===== src/rtl/trng_key_arbiter.sv =====
// trng_key_arbiter: round-robin sharing of one TRNG key source among N_REQ requesters,
// with valid/ack key handover, ack_read release pulse and per-requester error mapping.
module trng_key_arbiter #(
    parameter int N_REQ      = 4,
    parameter int N_BITS_KEY = 32,
    parameter int TIMEOUT    = 4096
) (
    input  logic                  clk_i,
    input  logic                  rst_ni,
    input  logic [N_REQ-1:0]      req_i,
    input  logic [N_REQ-1:0]      ack_i,
    output logic [N_REQ-1:0]      gnt_o,
    output logic [N_REQ-1:0]      valid_o,
    output logic [N_BITS_KEY-1:0] key_o,
    output logic [N_REQ-1:0]      err_o,
    output logic                  busy_o,
    output logic                  trng_en_o,
    output logic                  trng_ack_read_o,
    input  logic [N_BITS_KEY-1:0] trng_key_i,
    input  logic                  trng_ready_i,
    input  logic                  trng_intr_i
);
    localparam int IW = N_REQ > 1 ? $clog2(N_REQ) : 1;
    localparam int CW = TIMEOUT > 0 ? $clog2(TIMEOUT + 1) : 1;

    typedef enum logic [2:0] {IDLE, WAIT_KEY, DELIVER, RELEASE, ERROR} state_t;

    state_t                state, nxt;
    logic [IW-1:0]         ptr, idx, pick, inc_idx, nxt_idx, nxt_ptr;
    logic [CW-1:0]         cnt, nxt_cnt;
    logic [N_BITS_KEY-1:0] key_q, nxt_key;
    logic [N_REQ-1:0]      gnt_q, valid_q, err_q, oh;
    logic                  en_q, ack_read_q, timeout;

    // descending scan so the lowest offset from ptr wins
    always_comb begin
        pick = ptr;
        for (int i = N_REQ - 1; i >= 0; i--)
            if (req_i[IW'((int'(ptr) + i) % N_REQ)]) pick = IW'((int'(ptr) + i) % N_REQ);
    end

    assign inc_idx = (int'(idx) == N_REQ - 1) ? '0 : idx + 1'b1;
    assign timeout = (TIMEOUT != 0) && (cnt == CW'(TIMEOUT - 1));

    always_comb begin
        nxt     = state;
        nxt_idx = idx;
        nxt_ptr = ptr;
        nxt_key = key_q;
        case (state)
            IDLE: if (|req_i) begin
                nxt     = WAIT_KEY;
                nxt_idx = pick;
            end
            WAIT_KEY: begin
                if (trng_intr_i) nxt = ERROR;
                else if (!req_i[idx]) nxt = IDLE;
                else if (trng_ready_i) begin
                    nxt     = DELIVER;
                    nxt_key = trng_key_i;
                end else if (timeout) nxt = ERROR;
            end
            DELIVER: begin
                if (trng_intr_i) nxt = ERROR;
                else if (ack_i[idx] || !req_i[idx]) nxt = RELEASE;
            end
            RELEASE: begin
                nxt     = IDLE;
                nxt_ptr = inc_idx;
            end
            ERROR: if (req_i == '0) begin
                nxt     = IDLE;
                nxt_ptr = inc_idx;
            end
            default: nxt = IDLE;
        endcase
        if (nxt != DELIVER) nxt_key = '0;
        nxt_cnt = (state == WAIT_KEY && nxt == WAIT_KEY) ? (&cnt ? cnt : cnt + 1'b1) : '0;
        oh      = N_REQ'(1) << nxt_idx;
    end

    // outputs are registered from the next state so they line up with it
    always_ff @(posedge clk_i or negedge rst_ni) begin
        if (!rst_ni) begin
            state      <= IDLE;
            idx        <= '0;
            ptr        <= '0;
            cnt        <= '0;
            key_q      <= '0;
            gnt_q      <= '0;
            valid_q    <= '0;
            err_q      <= '0;
            en_q       <= 1'b0;
            ack_read_q <= 1'b0;
        end else begin
            state      <= nxt;
            idx        <= nxt_idx;
            ptr        <= nxt_ptr;
            cnt        <= nxt_cnt;
            key_q      <= nxt_key;
            gnt_q      <= (nxt == WAIT_KEY || nxt == DELIVER || nxt == RELEASE) ? oh : '0;
            valid_q    <= (nxt == DELIVER) ? oh : '0;
            err_q      <= (nxt == ERROR && state != ERROR) ? oh : '0;
            en_q       <= nxt == WAIT_KEY || nxt == DELIVER;
            ack_read_q <= nxt == RELEASE;
        end
    end

    assign gnt_o           = gnt_q;
    assign valid_o         = valid_q;
    assign err_o           = err_q;
    assign key_o           = |valid_q ? key_q : '0;
    assign busy_o          = state != IDLE;
    assign trng_en_o       = en_q;
    assign trng_ack_read_o = ack_read_q;
endmodule


===== config.mk =====
export PLATFORM = asap7
export DESIGN_NAME = trng_key_arbiter
export DESIGN_NICKNAME = d
export VERILOG_FILES = /design/src/rtl/trng_key_arbiter.sv
export SDC_FILE = /design/constraint.sdc
export NUM_CORES = 1
export LEC_CHECK = 0
export ABC_CLOCK_PERIOD_IN_PS = 820
export BUFFER_PORTS_ARGS = -buffer_cell BUFx2_ASAP7_75t_R
export CORE_MARGIN = 0.5
export CORE_UTILIZATION = 59
export CORNER = TC
export DETAILED_ROUTE_END_ITERATION = 8
export MAX_ROUTING_LAYER = M5
export PLACE_DENSITY = 0.95
export SLEW_MARGIN = 20
export SYNTH_ARGS = -nofsm -noshare
export SYNTH_HDL_FRONTEND = slang
export SYNTH_SLANG_ARGS = --single-unit
export TNS_END_PERCENT = 100

===== constraint.sdc =====
# times in ps, capacitances in fF
create_clock -name clk_i -period 820 [get_ports clk_i]
set_clock_uncertainty 15 [all_clocks]
set_input_delay 164 -clock clk_i [delete_from_list [all_inputs] [get_ports clk_i]]
set_output_delay 164 -clock clk_i [all_outputs]
set_load 5 [all_outputs]

Word level (Yosys, flattened, before mapping)
Cells that the tools add are included.

cells by class
  add/subtract/negate cells = 5
  $mul = 0
  divide/modulo/power cells = 0
  magnitude comparators = 5
  equality and inequality tests = 15
  shifts and indexed selects = 1
  mux-type cells = 45
  bitwise logic cells = 0
  reductions and logical operators = 18

operator list
  operator               number
  $mux 32                6
  $mux 13                2
  $mux 3                 8
  $lt 2x4->1 const B     4
  $mux 2                 8
  $add 13x1->13 const B  1
  $eq 13x12->1 const B   1
  $reduce_and 13->1      1
  $bmux 1 s2             6
  $eq 3x2->1 const B     4
  $mux 4                 3
  $pmux 3 s4             1
  $mux 1                 10
  $reduce_bool 2->1      4
  $reduce_or 4->1        2
  $eq 3x1->1 const B     2
  $eq 3x3->1 const B     2
  $add 2x1->2 const B    2
  $add 2x2->2 const B    2
  $logic_not 4->1        1
  $ne 2x2->1 const B     2
  $pmux 2 s2             1
  $reduce_and 4->1       1
  $shl 1x2->4 const A    1
  other kinds (11)       14

storage, ports and cells
  flip-flop bits (word level) = 66
  latch bits = 0
  memory bits (writable) = 0
  bits in read-only memories = 0
  input port bits = 44
  output and inout port bits = 47
  word-level logic and storage cells = 99
  memories kept = 0

Depth between registers and ports, before layout
Gate-level depths: netlist of run 1.

  word-level depth = 12
  mapped depth = 9
  mapped depth without buffers = 7

Least setup slack after synthesis of run 1
OpenSTA, ideal clock, no wires.

  path kind = input-to-reg
  start point = input port req_i[0]
  end point = register key_q[10]
  library setup time = 19.6 ps
  data arrival time = 355.9 ps
  required time = 785.4 ps
  setup slack = 429.5 ps
  stages = 7
  path buffers = 1
  cells stage by stage = NAND2x1 -> OA211x2 -> OR3x1 -> NAND2x1 -> AND3x4 -> BUFx6f -> OA211x2

on the way
  cells in the longest elaborated chain, start to end = 10
  elaborated cells between the ends (all ways) = 20
  those cells by class = eq/ne: 2; mux: 10; reduce/logical: 8

ends and longest elaborated chain
  element                                                           RTL line  source
  start, declared                                                   10        input logic [N_REQ-1:0] req_i,
  $bmux 1 s2                                                        57, 65
  $mux 1 (not written as such)                                      57, 65
  $logic_not 1->1                                                   65        else if (ack_i[idx] || !req_i[idx]) nxt = RELEASE;
  $logic_or 1x1->1                                                  65
  $mux 3                                                            65
  $mux 3                                                            64        if (trng_intr_i) nxt = ERROR;
  $pmux 3 s4 *                                                      50        case (state)
  net nxt[1]                                                        28        state_t state, nxt;
  $ne 3x2->1 *                                                      77        if (nxt != DELIVER) nxt_key = '0;
  $ne 2x1->1 (no source line) or $reduce_bool 2->1 (tied branches)  -
  $reduce_and 4->1 (no source line)                                 -
  end signal, assigned                                              100       key_q <= nxt_key;
  end, declared                                                     31        logic [N_BITS_KEY-1:0] key_q, nxt_key;

The timed path passes the listed nets; every way through them passes the cells marked *. The select of a mux whose other input is x is not followed.
A chain may end at the register's enable or synchronous reset.

Worst setup path in the final report of run 1
  start point = register valid_q[1] (netlist: valid_o[1])
  end point = output port key_o[26]

on the way
  cells in the longest elaborated chain, start to end = 2

ends and longest elaborated chain
  element                 RTL line  source
  start, declared         32        logic [N_REQ-1:0] gnt_q, valid_q, err_q, oh;
  start signal, assigned  102       valid_q <= (nxt == DELIVER) ? oh : '0;
  $reduce_or 4->1         112       assign key_o = |valid_q ? key_q : '0;
  $mux 32                 112
  end, declared           14        output logic [N_BITS_KEY-1:0] key_o,

Every way passes these cells.

==> impl_metrics.csv, run 1 <==
group,metric,value,unit
timing,drv_slew,0,
floorplan,start_util,61.26,%
placed_design,post-dp-hpwl,661.4,um
route,wl,901,um
global_route,grt_use_total,14.53,%
floorplan,dieHeight,10.16,um
yosys,syn_area_per_cell,0.1500,um2
floorplan,core_area,80.83,um2
yosys,synth-seq-area-share,50.53,%
clocking,post-cts-setup-buffers,0,
clocking,clk_pin_slew,32,ps
pwr,irDropWorstVdd,1755,uV
critical_path,worstPathMaxFanout,21,
route,ant_nets,0,
route,drc,0,
finish,layout_common_cells,"BUFx2, DFFASRHQNx1, TIEHIx1",
global_route,grt_pass1_wl,1472,um
timing,rsz0062_at_grt,"false",
clocking,cts_root_buffer,"BUFx2",
timing,tightest_slew,230.8,ps
critical_path,endpoint_kind,"output pin",
clocking,numClockSinks,66,
clocking,cts-htree-levels,3,
critical_path,path_class,"reg -> out",
finish,final_common_cell,"BUFx2",
yosys,ys_seq_elements,66,
floorplan,io_pins,91,
global_route,overflow,0,
finish,syn_to_final_growth,23.41,%
timing,max_freq,1929,MHz
clocking,cts_hold_buffers,0,
pwr,total_power,0.0002919,W
placed_design,finalWeightedCongestion,0.5571,
timing,setup_violations,0,
route,avgViaCountPerCell,6.394,
timing,hold_viol_final,0,
pwr,leakagePower,41.43,nW
global_route,grt_start_max_net_pins,67,
finish,nFillCells,402,
finish,layout-drive-gt1-share,37.73,%
yosys,yosysWarnings,1,
floorplan,die_w,10.16,um
critical_path,critPathRequiredTime,641,ps
route,drt_pre_antenna_iters,4,
critical_path,start_kind,"flip-flop",
floorplan,dieArea,103.2,um2
route,routedWlPerCell,1.635,um
run,maxCapViolations,0,
yosys,synth_ff_type,"DFFASRHQNx1",
min_path,hold_class,"reg -> reg",
clocking,ctsResizeCount,0,
finish,nets,524,
outcome,outcome,"completed",
route,detail_route.iter0.violations,85,
floorplan,row_count,33,
yosys,async_reset_ff_share,100.0,%
timing,finalCritPeriodShare,63.23,%
pwr,power.density,4778,nW/um2
global_route,grt_pass1_vias,3367,
critical_path,worstPathArrival,340,ps
yosys,syn_area,49.51,um2
yosys,ys_types,33,
placed_design,io_buffers,90,
clocking,cts_tree,"done",
timing,period_minus_slack,518.5,ps
clocking,cts_buffers,9,
clocking,clk_latency,63,ps
timing,setup_tns,0,ps
clocking,clockBufferDepth,2,
finish,fin_util,75.60,%
yosys,syn_inst,330,
timing,max_slew_margin,27.86,%
route,via_count,3523,
finish,n_antenna_cell,0,
-- synth_stat cells (2+ instances only) --
cell type	count	area, um2
NOR2x1	42	3.674
OA211x2	36	4.199
AO21x1	13	1.137
INVx1	31	1.356
BUFx2	14	1.021
OA21x2	6	0.6124
OR2x2	2	0.1750
OR3x1	10	0.8748
OR4x2	3	0.3499
AND2x2	17	1.487
AND3x1	8	0.6998
XOR2x2	4	0.6415
NAND2x1	44	3.849
OR4x1	6	0.6124
BUFx6f	4	0.5832
OAI21x1	8	0.9331
DFFASRHQNx1	66	25.02
-- final cells by class --
type                    count  area, um2  share of cell area, %
tie cells                  66      2.887                  4.724
clock inverters             2     0.1750                 0.2863
inverters                  31      1.356                  2.219
clock buffers              14      1.516                  2.482
flip-flops and latches     66      25.02                  40.94
well taps                  66      1.925                  3.150
multi-input cells         213      21.40                  35.03
repair buffers             93      6.823                  11.17
-- per-layer routing --
layer / GRT usage (%) / share of wire, % / vias up / wire [um]
M5: 4.106 / 3.9 / 0 / 35
M1: - / - / 1334 / -
M2: 26.16 / 33 / 1872 / 300
M7: - / 0 / - / 0
M3: 22.29 / 50 / 269 / 452
M4: 2.504 / 13 / 48 / 113
M6: - / 0 / 0 / 0
-- worst max-delay path: stages, from the launching register on --
cell	delay, ps
DFFASRHQNx1	65
AND4x1	87
BUFx3	67
NOR2x1	21
BUFx2	31
-- final timing paths --
kind	startpoint	endpoint	slack [ps]	cells after the start
worst min-delay path	cnt[3]	cnt[3]	49	1
worst max-delay path	valid_o[1]	key_o[26]	301	4
min in group asynchronous	rst_ni	key_q[25]	116	2
max in group asynchronous	rst_ni	trng_en_o	605	2
worst max register to register	cnt[1]	key_q[23]	427	6
worst min register to register	cnt[3]	cnt[3]	49	1
-- flip-flops by register name, summed over array words and instances (netlist names) --
register,cells
idx,2
key_q,32
err_o,4
ptr,2
state,3
trng_en_o,1
gnt_o,4
cnt,13
valid_o,4
trng_ack_read_o,1
-- cell families after synthesis --
| family | synth area share (%) |
|---|---|
| flip-flops | 50.53 |
| other | 0.08834 |
| buffers and inverters | 6.154 |
| AND/OR/NAND/NOR | 25.50 |
| XOR/XNOR | 1.296 |
| AO/OA/AOI/OAI | 16.43 |
-- through the flow --
| stage | worst slack (ps) | hold WS (ps) | cells | instance area (um2) |
|---|---|---|---|---|
| 5_1_grt | 286.9 | 50.92 | 551 | 61.10 |
| 3_3_place_gp | 375.0 | 46.74 | 535 | 59.41 |
| 4_1_cts | 301.0 | 48.46 | 551 | 61.10 |
| 3_5_place_dp | 372.2 | 50.05 | 535 | 59.41 |
| 6_report | 301.5 | 48.64 | 551 | 61.10 |
| 2_1_floorplan | 429.5 | 44.14 | 395 | 52.36 |
-- report_power, final --
part	internal [W]	switching [W]	total, W
logic	0.0000538	0.0000808	0.000135
clock network	0.0000326	0.0000337	0.0000663
registers	0.0000778	0.0000131	0.0000909
No activity file was read; power rests on OpenSTA's default activity.
==> inputs of run 2 (changes only) <==
--- a/config.mk
+++ b/config.mk
@@ -5,14 +5,15 @@
 export SDC_FILE = /design/constraint.sdc
 export NUM_CORES = 1
 export LEC_CHECK = 0
-export ABC_CLOCK_PERIOD_IN_PS = 820
+export ABC_AREA = 1
+export ABC_CLOCK_PERIOD_IN_PS = 500
 export BUFFER_PORTS_ARGS = -buffer_cell BUFx2_ASAP7_75t_R
 export CORE_MARGIN = 0.5
-export CORE_UTILIZATION = 59
+export CORE_UTILIZATION = 56
 export CORNER = TC
 export DETAILED_ROUTE_END_ITERATION = 8
 export MAX_ROUTING_LAYER = M5
-export PLACE_DENSITY = 0.95
+export PLACE_DENSITY = 0.9
 export SLEW_MARGIN = 20
 export SYNTH_ARGS = -nofsm -noshare
 export SYNTH_HDL_FRONTEND = slang
==> constraint.sdc (replaced) <==
# times in ps, capacitances in fF
create_clock -name clk_i -period 500 [get_ports clk_i]
set_clock_uncertainty 15 [all_clocks]
set_input_delay 100 -clock clk_i [delete_from_list [all_inputs] [get_ports clk_i]]
set_output_delay 100 -clock clk_i [all_outputs]
set_load 5 [all_outputs]
==> run 2 against run 1 <==
Net effect: core utilization shrank 6.2 points; cell count grew 21%; routed wire length grew 9.3%; critical path depth is the same; die area grew 19%; non-clock buffer count grew 3; global-route usage shrank 1.5 points; synthesized cell count grew 31%; critical path type unchanged; largest power group unchanged.
==> impl_metrics.csv, run 2 <==
group,metric,value,unit
pwr,p_switching,0.0003012,W
timing,tightest_slew,198.9,ps
critical_path,slowest_delay,107,ps
yosys,synth.most_common_cell,"NOR2x1",
placed_design,dp_cells,646,
clocking,cts-htree-levels,3,
clocking,cts_buffers,9,
critical_path,endpoint_kind,"output pin",
pwr,power_frac_seq,25.0,%
route,wl_m3,484,um
global_route,grt_use_total,13.06,%
clocking,numClockSinks,66,
critical_path,worstPathMaxFanout,32,
pwr,intPower,0.0002934,W
route,detail_route.iter0.violations,81,
route,drc,0,
floorplan,dieHeight,11.07,um
timing,max_slew_margin,37.85,%
yosys,synth_ff_type,"DFFASRHQNx1",
timing,max_freq,2242,MHz
timing,rsz0062_at_grt,"false",
clocking,cts_hold_buffers,0,
pwr,pwr-share-comb,57.9,%
yosys,synth_xor_area_share,3.390,%
critical_path,critPathRequiredTime,385,ps
outcome,outcome,"completed",
clocking,ctsResizeCount,0,
clocking,post-cts-setup-buffers,0,
run,maxCapViolations,0,
floorplan,row_count,37,
pwr,clock_power_share,17.1,%
yosys,syn_inst,432,
timing,hold_viol_final,0,
route,via_count,3888,
global_route,grt_pass1_wl,1612,um
yosys,syn_area,56.78,um2
yosys,synth_top_area_share,44.07,%
yosys,ys_top_cells_by_area,"DFFASRHQNx1, NOR2x1, AND2x2, AO21x1, INVx1",
clocking,cts_root_buffer,"BUFx2",
route,ant_nets,0,
finish,syn_to_final_growth,21.90,%
clocking,cts_tree,"done",
yosys,yosysTopAreaCell,"DFFASRHQNx1",
pwr,p_sw_share,50.65,%
floorplan,die_w,11.07,um
timing,drv_slew,0,
finish,layout_common_cells,"BUFx2, NOR2x1, INVx1",
yosys,synth_fa_ha_area_share,0,%
yosys,async_reset_ff_share,100.0,%
yosys,synth_comb_area_leader,"simple AND/OR/NAND/NOR gates",
floorplan,dieArea,122.5,um2
clocking,clk_latency,65,ps
route,wl_m4,116,um
route,drt_pre_antenna_iters,2,
critical_path,start_kind,"flip-flop",
placed_design,io_buffers,90,
route,wl,985,um
global_route,overflow,0,
yosys,ys_seq_elements,66,
floorplan,core_area,99.80,um2
yosys,ys_types,27,
global_route,grt_pass1_vias,3734,
placed_design,finalWeightedCongestion,0.5778,
timing,setup_violations,0,
floorplan,io_pins,91,
route,avgViaCountPerCell,5.855,
route,routedWlPerCell,1.483,um
critical_path,slowest_stage,"OR4x1",
timing,period_minus_slack,446.1,ps
finish,layout-drive-gt1-share,30.51,%
pwr,leakagePower,47.61,nW
timing,setup_tns,0,ps
finish,n_antenna_cell,0,
yosys,yosysWarnings,1,
floorplan,start_util,56.89,%
pwr,irDropWorstVdd,4157,uV
placed_design,post-dp-hpwl,734.6,um
yosys,syn_area_per_cell,0.1314,um2
pwr,power.density,8591,nW/um2
clocking,clockBufferDepth,2,
finish,final_common_cell,"BUFx2",
global_route,grt_start_max_net_pins,60,
yosys,synthTopCellsByCount,"NOR2x1, INVx1, DFFASRHQNx1, AND2x2, AO21x1",
finish,top_register,"key_q",
min_path,hold_class,"in -> async",
timing,finalCritPeriodShare,89.21,%
finish,nets,629,
finish,layoutNonFillerInstCount,664,
finish,top_regs,"key_q x32, cnt x13",
yosys,yosys.area_share.simple,27.35,%
critical_path,crit_chain,"INVx1 > OR4x1 > AND2x2 > BUFx2",
critical_path,path_class,"reg -> out",
finish,largest_register_ffs,32,
clocking,clk_pin_slew,36,ps
yosys,synth-compound-area-share,16.28,%
critical_path,worstPathArrival,331,ps
yosys,synth-seq-area-share,44.07,%
critical_path,rrSetupSlack,104,ps
route,drt-m2-wl,347,um
-- run 2: cell count changes after synthesis, sizes merged, moves of 27 or more --
cell	delta
AO21	+28
INV	+43
NAND2	-27
NOR2	+56
OA211	-36
-- run 2: worst paths after layout --
kind / startpoint / cells after the start / endpoint
max: valid_o[2] / 4 / key_o[10]
min: rst_ni / 1 / key_q[29]
max reg2reg: idx[0] / 9 / valid_o[1]
min reg2reg: cnt[11] / 1 / cnt[11]
max in group asynchronous: rst_ni / 3 / gnt_o[2]
min in group clk_i: cnt[11] / 1 / cnt[11]
-- run 2: cell type report --
type / instances / area [um2]
fill: 460 / 30.59
multi-input combinational: 272 / 26.70
inverter: 74 / 3.324
clock inverter: 3 / 0.2333
timing repair buffer: 96 / 7.582
clock buffer: 13 / 1.312
sequential: 66 / 25.02
tie: 66 / 2.887
tap: 74 / 2.158
-- run 2: kinds of logic (layout without fill, tap and decap cells) --
logic type / count (synthesis) / in the layout
AO/OA/AOI/OAI: 89 / 89
XOR/XNOR: 12 / 12
buffers and inverters: 93 / 186
flip-flops: 66 / 66
other: 1 / 66
AND/OR/NAND/NOR: 171 / 171
-- run 2: per-layer routing --
layer	track usage [%]	share of wire, %	vias to the layer above
M1	-	-	1551
M2	23.18	35	2049
M3	19.56	49	236
M4	3.125	12	52
M5	3.711	3.8	0
M6	-	0	0
M7	-	0	-
-- run 2: critical path, delay by kind of cell (launching register included) --
kind          cells  cell delay [ps]
flops             1               61
simple gates      2              158
buf+inv           2               41
-- run 2: per-stage QoR --
step | cell area (um2) | total power (W) | hold slack (ps) | setup WS, ps | utilization, %
finish | 69.21 | 0.0005946 | 27.15 | 53.94 | 69.35
global route | 69.21 | 0.0006206 | 21.29 | 37.48 | 69.35
floorplan | 59.62 | 0.0004571 | 42.42 | 160.1 | -
CTS | 68.72 | 0.0005933 | 43.74 | 54.93 | 68.85
global placement | 67.17 | 0.0004889 | 43.82 | 91.87 | 67.30
detailed placement | 67.17 | 0.0004926 | 45.23 | 84.72 | 67.30
-- run 2: power groups by stage --
stage,Sequential (W),Clock [W],Combinational (W)
after floorplan,0.000135,0,0.000322
after global placement,0.000152,0,0.000337
after detailed placement,0.000152,0,0.000341
after CTS,0.000149,0.000102,0.000342
after global routing,0.000150,0.000109,0.000362
final,0.000149,0.000102,0.000344
==> inputs of run 3 (changes only) <==
--- a/config.mk
+++ b/config.mk
@@ -12,7 +12,6 @@
 export CORE_UTILIZATION = 56
 export CORNER = TC
 export DETAILED_ROUTE_END_ITERATION = 8
-export MAX_ROUTING_LAYER = M5
 export PLACE_DENSITY = 0.9
 export SLEW_MARGIN = 20
 export SYNTH_ARGS = -nofsm -noshare
==> run 3 against run 2 <==
Net effect: die area unchanged; worst hold slack worse by 5.9 ps; clock-buffer cell count down 2.
==> impl_metrics.csv, run 3 (synthesis results as in run 2) <==
group,metric,value,unit
timing,fin_ws,53.29,ps
critical_path,cp_num_buf_inv,2,
finish,layout-drive-gt1-share,30.51,%
critical_path,worstPathMaxFanout,32,
timing,drv_slew,0,
critical_path,slowest_delay,108,ps
clocking,numClockSinks,66,
timing,rsz0062_at_grt,"false",
route,detail_route.iter0.violations,53,
clocking,cts_root_buffer,"BUFx2",
pwr,total_power,0.0005896,W
timing,setup_tns,0,ps
pwr,leakagePower,47.59,nW
clocking,post-cts-setup-buffers,0,
timing,setup_violations,0,
finish,fin_area,69.20,um2
floorplan,dieArea,122.5,um2
global_route,grt_use_total,10.02,%
clocking,clockBufferDepth,2,
min_path,hold_class,"in -> async",
route,avgViaCountPerCell,5.904,
critical_path,crit_chain,"INVx1 > OR4x1 > AND2x2 > BUFx2",
clocking,cts-htree-levels,3,
global_route,overflow,0,
timing,max_freq,2239,MHz
clocking,cts_buffers,9,
floorplan,row_count,37,
timing,hold_viol_final,0,
floorplan,core_area,99.80,um2
finish,top_register,"key_q",
critical_path,rrSetupSlack,100,ps
global_route,grt_pass1_wl,1599,um
critical_path,critPathRequiredTime,385,ps
placed_design,place_area,67.17,um2
finish,fin_util,69.34,%
global_route,grt_start_max_net_pins,60,
clocking,ctsResizeCount,0,
route,routedWlPerCell,1.432,um
critical_path,worstPathArrival,332,ps
global_route,grt_pass1_vias,3715,
pwr,irDropWorstVdd,3823,uV
critical_path,slowest_stage,"OR4x1",
floorplan,io_pins,91,
clocking,cts_tree,"done",
pwr,power.density,8521,nW/um2
finish,top_regs,"key_q x32, cnt x13",
floorplan,die_w,11.07,um
timing,max_slew_margin,38.42,%
critical_path,critPathCapture,"key_o[7]",
critical_path,worstSetupStartpoint,"valid_o[2]",
timing,period_minus_slack,446.7,ps
route,via_count,3920,
critical_path,path_class,"reg -> out",
route,drt_pre_antenna_iters,2,
outcome,outcome,"completed",
finish,nets,629,
timing,finalCritPeriodShare,89.34,%
placed_design,io_buffers,90,
critical_path,reg2regPathDepth,9,
critical_path,endpoint_kind,"output pin",
route,drc,0,
clocking,clk_pin_slew,37,ps
route,ant_nets,0,
timing,tightest_slew,197.1,ps
finish,layout_common_cells,"BUFx2, NOR2x1, INVx1",
critical_path,r2r-start,"idx[0]",
finish,syn_to_final_growth,21.88,%
run,maxCapViolations,0,
finish,nFillCells,475,
critical_path,worstReg2RegEnd,"valid_o[1]",
route,wl,951,um
finish,n_antenna_cell,0,
finish,largest_register_ffs,32,
critical_path,start_kind,"flip-flop",
finish,final_common_cell,"BUFx2",
clocking,clk_latency,64,ps
placed_design,place_ws,84.16,ps
floorplan,start_util,56.89,%
floorplan,dieHeight,11.07,um
placed_design,post-dp-hpwl,742,um
clocking,cts_hold_buffers,0,
critical_path,crit_cells,4,
critical_path,path_delay_family,"simple AND/OR/NAND/NOR gates",
placed_design,finalWeightedCongestion,0.5477,
==> run 3: changes by cell type in the layout (fill, tap and decap cells not counted), sizes merged <==
| cell | before | now |
|---|---|---|
| INV | 77 | 79 |
| BUF | 109 | 107 |
==> run 3: worst register-to-register path: stages (launching register included) <==
cell,delay [ps]
DFFASRHQNx1,103
INVx5,22
AO21x1,23
AOI21x1,13
OAI21x1,26
NOR2x1,22
AOI21x1,35
NAND3x2,49
BUFx3,54
NOR2x1,18
==> run 3: power by group <==
| group | internal (W) | switching, W | total [W] |
|---|---|---|---|
| sequential | 0.000123 | 0.0000255 | 0.000148 |
| clock | 0.0000381 | 0.0000591 | 0.0000972 |
| combinational | 0.000125 | 0.000219 | 0.000344 |
==> run 3: layer usage <==
metal  vias up  routed length (um)  global-route usage, %
M1        1552                   -                      -
M6           0                   0                      0
M7           -                   0                      0
M2        2065                 335                  22.11
M5           0                  39                  4.018
M3         244                 469                  20.29
M4          59                 106                  2.961
==> run 3: worst min-delay path by stage <==
stage,end
6_report,key_q[29]
3_5_place_dp,cnt[11]
2_1_floorplan,cnt[11]
3_3_place_gp,cnt[11]
5_1_grt,key_q[29]
4_1_cts,cnt[11]
==> run 3: area by class of cell <==
type                    count  area, um2  share of cell area (%)
clock buffers              11      1.035                   1.496
clock inverters             5     0.4374                  0.6321
inverters                  74      3.324                   4.804
multi-input cells         272      26.70                   38.58
flip-flops and latches     66      25.02                   36.16
well taps                  74      2.158                   3.118
tie cells                  66      2.887                   4.172
repair buffers             96      7.640                   11.04
==> run 3: stage by stage <==
step,std cells,hold WS (ps)
finish,664,21.28
global route,664,15.49
CTS,662,43.96
detailed placement,646,45.74
global placement,646,43.78
floorplan,497,42.42
